--- src/rtl/exec_ctrl_pkg.sv ---
// Encodings shared by the execute-stage operand controller: ALU input-1
// sources, forwarding selects and the multi-cycle sequencing states.
package exec_ctrl_pkg;

  typedef enum logic [1:0] {
    OP1_REG  = 2'b00,
    OP1_PC   = 2'b01,
    OP1_ZERO = 2'b10,
    OP1_RSVD = 2'b11
  } op1_src_e;

  typedef enum logic [1:0] {
    FWD_RF  = 2'b00,
    FWD_MEM = 2'b01,
    FWD_WB  = 2'b10
  } fwd_sel_e;

  typedef enum logic [1:0] {
    ST_RUN     = 2'b00,
    ST_MD_BUSY = 2'b01,
    ST_MD_DONE = 2'b10
  } ctrl_state_e;

endpackage

--- src/rtl/fwd_compare.sv ---
// Forwarding source select for one execute operand: the younger MEM result
// wins over WB, and x0 is never forwarded.
module fwd_compare
  import exec_ctrl_pkg::*;
(
  input  logic [4:0] exeRs_i,
  input  logic       exeUse_i,
  input  logic [4:0] memRd_i,
  input  logic       memRegWrite_i,
  input  logic [4:0] wbRd_i,
  input  logic       wbRegWrite_i,
  output logic [1:0] fwdSelect_o
);

  logic mem_hit;
  logic wb_hit;

  assign mem_hit = exeUse_i && memRegWrite_i && (memRd_i != 5'd0) && (memRd_i == exeRs_i);
  assign wb_hit  = exeUse_i && wbRegWrite_i  && (wbRd_i  != 5'd0) && (wbRd_i  == exeRs_i);

  always_comb begin
    fwdSelect_o = FWD_RF;
    if (mem_hit) begin
      fwdSelect_o = FWD_MEM;
    end else if (wb_hit) begin
      fwdSelect_o = FWD_WB;
    end
  end

endmodule

--- src/rtl/execute_operand_controller.sv ---
// Execute-stage operand controller: ALU input-1 select, operand forwarding,
// load-use stall/bubble and multi-cycle (mul/div) stall sequencing.
module execute_operand_controller
  import exec_ctrl_pkg::*;
#(
  parameter int MD_LATENCY = 4
) (
  input  logic       clk,
  input  logic       rst_n,
  input  logic [4:0] decRs1,
  input  logic [4:0] decRs2,
  input  logic       decUse1,
  input  logic       decUse2,
  input  logic [4:0] exeRs1,
  input  logic [4:0] exeRs2,
  input  logic       exeUse1,
  input  logic       exeUse2,
  input  logic [1:0] exeOp1Src,
  input  logic [4:0] exeRd,
  input  logic       exeMemRead,
  input  logic       exeMdStart,
  input  logic [4:0] memRd,
  input  logic       memRegWrite,
  input  logic [4:0] wbRd,
  input  logic       wbRegWrite,
  output logic [1:0] input1Select,
  output logic [1:0] fwd1Select,
  output logic [1:0] fwd2Select,
  output logic       stall,
  output logic       bubble,
  output logic       mdBusy,
  output logic       mdResultValid
);

  if (MD_LATENCY < 2 || MD_LATENCY > 32) begin : g_bad_latency
    $error("execute_operand_controller: MD_LATENCY must be in 2..32");
  end

  localparam int CNT_W = $clog2(MD_LATENCY);
  localparam logic [CNT_W-1:0] CNT_LOAD = CNT_W'(MD_LATENCY - 2);

  ctrl_state_e      state_q, state_d;
  logic [CNT_W-1:0] cnt_q, cnt_d;
  logic             load_use;
  logic             stall_c, bubble_c, busy_c, valid_c;

  assign input1Select = (exeOp1Src == OP1_RSVD) ? OP1_REG : exeOp1Src;

  fwd_compare u_fwd1 (
    .exeRs_i       (exeRs1),
    .exeUse_i      (exeUse1),
    .memRd_i       (memRd),
    .memRegWrite_i (memRegWrite),
    .wbRd_i        (wbRd),
    .wbRegWrite_i  (wbRegWrite),
    .fwdSelect_o   (fwd1Select)
  );

  fwd_compare u_fwd2 (
    .exeRs_i       (exeRs2),
    .exeUse_i      (exeUse2),
    .memRd_i       (memRd),
    .memRegWrite_i (memRegWrite),
    .wbRd_i        (wbRd),
    .wbRegWrite_i  (wbRegWrite),
    .fwdSelect_o   (fwd2Select)
  );

  assign load_use = exeMemRead && (exeRd != 5'd0) &&
                    ((decUse1 && (decRs1 == exeRd)) || (decUse2 && (decRs2 == exeRd)));

  always_ff @(posedge clk or negedge rst_n) begin
    if (!rst_n) begin
      state_q <= ST_RUN;
      cnt_q   <= '0;
    end else begin
      state_q <= state_d;
      cnt_q   <= cnt_d;
    end
  end

  // The start cycle counts as the first stall cycle, so MD_BUSY lasts
  // MD_LATENCY-2 cycles; with MD_LATENCY==2 there is no busy phase at all.
  always_comb begin
    state_d  = state_q;
    cnt_d    = cnt_q;
    stall_c  = 1'b0;
    bubble_c = 1'b0;
    busy_c   = 1'b0;
    valid_c  = 1'b0;
    case (state_q)
      ST_RUN: begin
        if (exeMdStart) begin
          stall_c = 1'b1;
          cnt_d   = CNT_LOAD;
          state_d = (MD_LATENCY == 2) ? ST_MD_DONE : ST_MD_BUSY;
        end else if (load_use) begin
          stall_c  = 1'b1;
          bubble_c = 1'b1;
        end
      end
      ST_MD_BUSY: begin
        stall_c = 1'b1;
        busy_c  = 1'b1;
        if (cnt_q <= CNT_W'(1)) begin
          cnt_d   = '0;
          state_d = ST_MD_DONE;
        end else begin
          cnt_d = cnt_q - CNT_W'(1);
        end
      end
      ST_MD_DONE: begin
        valid_c = 1'b1;
        cnt_d   = '0;
        state_d = ST_RUN;
      end
      default: begin
        cnt_d   = '0;
        state_d = ST_RUN;
      end
    endcase
  end

  // Load-use is decoded combinationally, so reset must gate it directly.
  assign stall         = rst_n & stall_c;
  assign bubble        = rst_n & bubble_c;
  assign mdBusy        = rst_n & busy_c;
  assign mdResultValid = rst_n & valid_c;

endmodule
--- config.mk ---
export PLATFORM = asap7
export DESIGN_NAME = execute_operand_controller
export DESIGN_NICKNAME = d
export VERILOG_FILES = /design/src/rtl/exec_ctrl_pkg.sv /design/src/rtl/fwd_compare.sv /design/src/rtl/execute_operand_controller.sv
export SDC_FILE = /design/constraint.sdc
export NUM_CORES = 1
export LEC_CHECK = 0
export ABC_AREA = 0
export CORE_ASPECT_RATIO = 1.4
export CORE_MARGIN = 1
export CORE_UTILIZATION = 40
export CORNER = BC
export CTS_CLUSTER_DIAMETER = 30
export CTS_CLUSTER_SIZE = 14
export DETAILED_ROUTE_END_ITERATION = 10
export DONT_BUFFER_PORTS = 1
export GPL_ROUTABILITY_DRIVEN = 0
export SYNTH_ARGS = -nofsm -noshare
export SYNTH_HDL_FRONTEND = slang
export SYNTH_SLANG_ARGS = --single-unit
--- constraint.sdc ---
# times in ps, capacitances in fF
create_clock -name clk -period 360 [get_ports clk]
set_clock_uncertainty 10 [all_clocks]
set_input_delay 72 -clock clk [delete_from_list [all_inputs] [get_ports clk]]
set_output_delay 72 -clock clk [all_outputs]
set_load 1 [all_outputs]
Word level (Yosys, flattened, before mapping)
Cells that the tools add are included.

cells by class
  $add $sub $neg = 1
  $lt $le $gt $ge = 1
  eq/ne operators = 11
  mux-type cells = 18
  bitwise logic cells = 4
  reduce and logical (&&, ||, !) cells = 22

operators by type and width
  kind                                                  number
  == test 5 bit                                         6
  2-to-1 mux 2 bit                                      9
  logical AND 1 bit                                     16
  nonzero test 5 bit                                    3
  one-hot mux 2 bit (2 select lines)                    2
  2-to-1 mux 1 bit                                      6
  bitwise AND 1 bit                                     4
  == test 2 bit (second input constant)                 2
  inequality test 2 bit (second input constant)         2
  == test 2 x 1 -> 1 bit (second input constant)        1
  <= comparator 2 x 1 -> 1 bit (second input constant)  1
  zero test 2 bit                                       1
  one-hot mux 1 bit (2 select lines)                    1
  AND reduction 2 bit                                   1
  subtractor 2 x 1 -> 2 bit (second input constant)     1
  logical OR 1 bit                                      1

word-level totals
  register bits = 4
  input port bits = 47
  output and inout port bits = 10
  logic and storage cells = 59

Depth between registers and ports, before layout
  word-level depth = 8
  depth in mapped cells = 5
  gate-level depth less buffers = 4

By module
From an unflattened synthesis, not the netlist that was laid out.

unflattened totals
  cells, all modules = 87
  area total of the unflattened synthesis = 10.964 µm²

modules (own cells, without submodules)
  module                      times used  cells each  area an instance (µm²)  sequential area each (µm²)
  execute_operand_controller  1           41          5.511                   1.516
  fwd_compare                 2           23          2.726                   0.000

Worst setup path after synthesis
Ideal clock, no wire load.

  path kind = input port to output port
  from = in memRd[3]
  to = out fwd1Select[1]
  data arrival time = 155.0 ps
  setup slack = 123.0 ps
  cell stages on the path = 4
  path buffers = 0
  cells stage by stage = OR4x1 -> OA21x2 -> NAND3x1 -> AND5x2

on the way
  word-level cells in the longest chain between the ends = 4
  elaborated cells between the ends (all ways) = 5
  classes of those cells = eq/ne (1); mux (1); reduce/logical (3)

RTL lines
  item                   line                              text
  from (decl)            execute_operand_controller.sv:22  input logic [4:0] memRd,
  nonzero test 5 bit     fwd_compare.sv:18                 assign mem_hit = exeUse_i && memRegWrite_i && (memRd_i != 5'd0) && (memRd_i == exeRs_i);
  logical AND 1 bit      fwd_compare.sv:18
  logical AND 1 bit (*)  fwd_compare.sv:18
  2-to-1 mux 2 bit (*)   fwd_compare.sv:23                 if (mem_hit) begin
  to (decl)              execute_operand_controller.sv:27  output logic [1:0] fwd1Select,

Every way passes the cells marked *; elsewhere a longest branch is shown, timed or not.

Worst setup path after layout
Ends and elaborated chain as after synthesis.

==> impl_metrics.csv <==
group,metric,value,unit
die,coreArea,26.0,sq um
power,ir_worst_vdd,3.08,mV
critical_path,required,278,ps
synth,synth_cell_types,21,
critical_path,worstSetupPathType,"in -> out",
critical_path,path_max_fanout,3,
die,fp-row-count,22,
synth,syn-cell-area,11.0,sq um
sta,slew_headroom,86.3,%
final_layout,drive_gt1_share,50.6,%
placed_design,post-place-ws,120,ps
power,p_per_area,8860,mW/mm^2
routing,antenna_left,0,
final_layout,register_area,1.52,sq um
cts,clk_pin_slew,7,ps
synth,ys_ff_latch,4,
synth,yosysMostFrequentCell,"XNOR2x2",
cts,cts_buffers,3,
routing,wl_m4,40,microns
sta,fin_tns_setup,0,ps
cts,cts_resized,0,
critical_path,cpMaxStageDelayCell,"AND5x2",
global_route,grt_pass1_wl,351,microns
sta,finalSetupViolCount,0,
routing,drt_iter0_markers,15,
final_layout,nets,134,
routing,routed_wl,227,microns
global_route,overflow,0,
cts,cts_root_buf,"BUFx2",
critical_path,cp-end-kind,"output port",
critical_path,cpPeakStageDelay,28,ps
final_layout,area_growth,13.5,%
job,cap_violations,0,
routing,highest_layer,"M5",
synth,synth_top_area_share,35.0,%
power,leakagePower,8.01,nW
routing,drc_errors,0,
synth,synthCells,81,
routing,wl_m2,58,microns
synth,synthTopCellsByCount,"XNOR2x2, AND2x2, AND4x1",
critical_path,r2r_start,"state_q[0]",
sta,worst_slack,120,ps
sta,maxSlewViolCount,0,
sta,fin_crit_sh,66.6,%
critical_path,start_kind,"input pin",
final_layout,antennaDiodeCount,0,
critical_path,crit_path_start,"memRd[3]",
synth,synth-seq-area-share,13.8,%
critical_path,cp_cell_sequence,"OR4x1 -> OA21x2 -> NAND3x1 -> AND5x2",
global_route,grt_pass1_vias,833,
die,initial_core_util,42.4,%
routing,drt-wirelength-per-cell,1.76,microns
placed_design,hpwl,213,microns
cts,cts_tree,"built",
cts,clock-sinks,4,
global_route,grt_max_degree,9,
sta,worst_pin_slew,43.9,ps
global_route,grtUsageTotal,5.22,%
cts,clockBufferDepth,2,
sta,rsz0062_at_grt,"false",
cts,htreeDepth,1,
synth,ys.flop_type,"DFFASRHQNx1",
sta,fmax,4170,MHz
die,io_pins,57,
synth,yosysTopAreaCell,"XNOR2x2",
synth,synth_area_per_cell,0.136,sq um
routing,dr_wl_m3,88,microns
cts,hold_buffers,0,
die,die_y,8.21,microns
sta,fin_crit,240,ps
routing,drt_first_pass_iters,2,
critical_path,arrival,158,ps
routing,vias,743,
final_layout,utilization,48.1,%
critical_path,rrSetupSlack,226,ps
cts,insertion_delay,25,ps
synth,yosys_warnings,1,
hold_path,hold_class,"in -> async",
sta,finalHoldViolCount,0,
final_layout,multiInputGateArea,9.08,sq um
placed_design,portBuffers,0,
die,fp.dieW,6.43,microns
die,die_area,52.8,sq um
final_layout,fillers,151,
synth,async_flop_share,100,%
synth,synth_area_leaders,"XNOR2x2, DFFASRHQNx1, XNOR2x1",
routing,vias_per_cell,5.76,
status,status,"finished clean",
cts,cts_setup_buffers,0,
-- metrics by stage --
step | hold WS, ps | power (W) | std cells | instance area, sq um
finish | 18.7 | 0.000111 | 129 | 12.5
global placement | 39.8 | 0.0000936 | 126 | 12.3
detailed placement | 39.1 | 0.0000941 | 126 | 12.3
CTS | 18.6 | 0.000111 | 129 | 12.5
global route | 17.5 | 0.000116 | 129 | 12.5
floorplan | 36.5 | 0.0000897 | 84 | 11.1
-- layer usage --
metal | track usage (%) | vias up
M1 | - | 280
M2 | 8.27 | 341
M3 | 8.31 | 83
M4 | 4.66 | 39
M5 | 5.26 | 0
M6 | 0 | 0
M7 | 0 | -
-- critical path, delay by kind of cell --
| family | cells | cell delay [ps] |
|---|---|---|
| AO/OA/AOI/OAI | 1 | 20 |
| AND/OR/NAND/NOR | 3 | 65 |
-- flip-flops by register name (all words and copies together) (netlist names) --
register / cells
state_q: 2
cnt_q: 2
-- placed cells by master (no fill, tap or decap) --
| cell type | Yosys | layout |
|---|---|---|
| NOR2x1 | 4 | 4 |
| AO22x2 | 1 | 1 |
| DFFASRHQNx1 | 4 | 4 |
| OR5x1 | 1 | 1 |
| BUFx2 | 2 | 3 |
| AND4x1 | 7 | 7 |
| AND3x1 | 3 | 3 |
| XNOR2x2 | 24 | 24 |
| OA21x2 | 4 | 4 |
| INVx1 | 5 | 5 |
| OR4x1 | 2 | 2 |
| NAND3x1 | 2 | 2 |
| TIEHIx1 | 1 | 4 |
| XNOR2x1 | 6 | 6 |
| AO32x1 | 1 | 1 |
| AO21x1 | 2 | 2 |
| AND5x2 | 1 | 1 |
| NAND2x1 | 1 | 1 |
| AND2x2 | 7 | 7 |
| NOR2x2 | 1 | 1 |
| AND4x2 | 2 | 2 |
-- power by group --
part | total [W] | internal (W) | switching (W) | leakage, nW
Combinational | 0.0000559 | 0.0000374 | 0.0000185 | 7.44
Sequential | 0.0000378 | 0.0000261 | 0.0000117 | 0.442
Clock | 0.0000170 | 0.0000109 | 0.00000611 | 0.130
Total | 0.000111 | 0.0000744 | 0.0000363 | 8.01
-- final timing paths --
path,endpoint,depth (start not counted)
worst min register to register,state_q[1],1
max in group asynchronous,cnt_q[0],0
min in group clk,state_q[1],1
worst min-delay path,state_q[1],0
worst max-delay path,fwd1Select[1],4
worst max register to register,cnt_q[1],4
-- cell type report --
cell class                 count  share of cell area, %
multi-input combinational     69                   72.7
sequential                     4                   12.1
tap                           44                   10.3
clock buffer                   3                   1.75
inverter                       5                   1.75
tie                            4                   1.40
-- logic make-up (layout without fill, tap and decap cells) --
logic type / Yosys count / in the layout / synth area share, %
AO/OA/AOI/OAI: 8 / 8 / 7.68
XOR/XNOR: 30 / 30 / 44.5
buffers and inverters: 7 / 8 / 3.31
flip-flops: 4 / 4 / 13.8
other: 1 / 4 / 0.397
AND/OR/NAND/NOR: 31 / 31 / 30.3
Power figures use the tool's default switching activity.
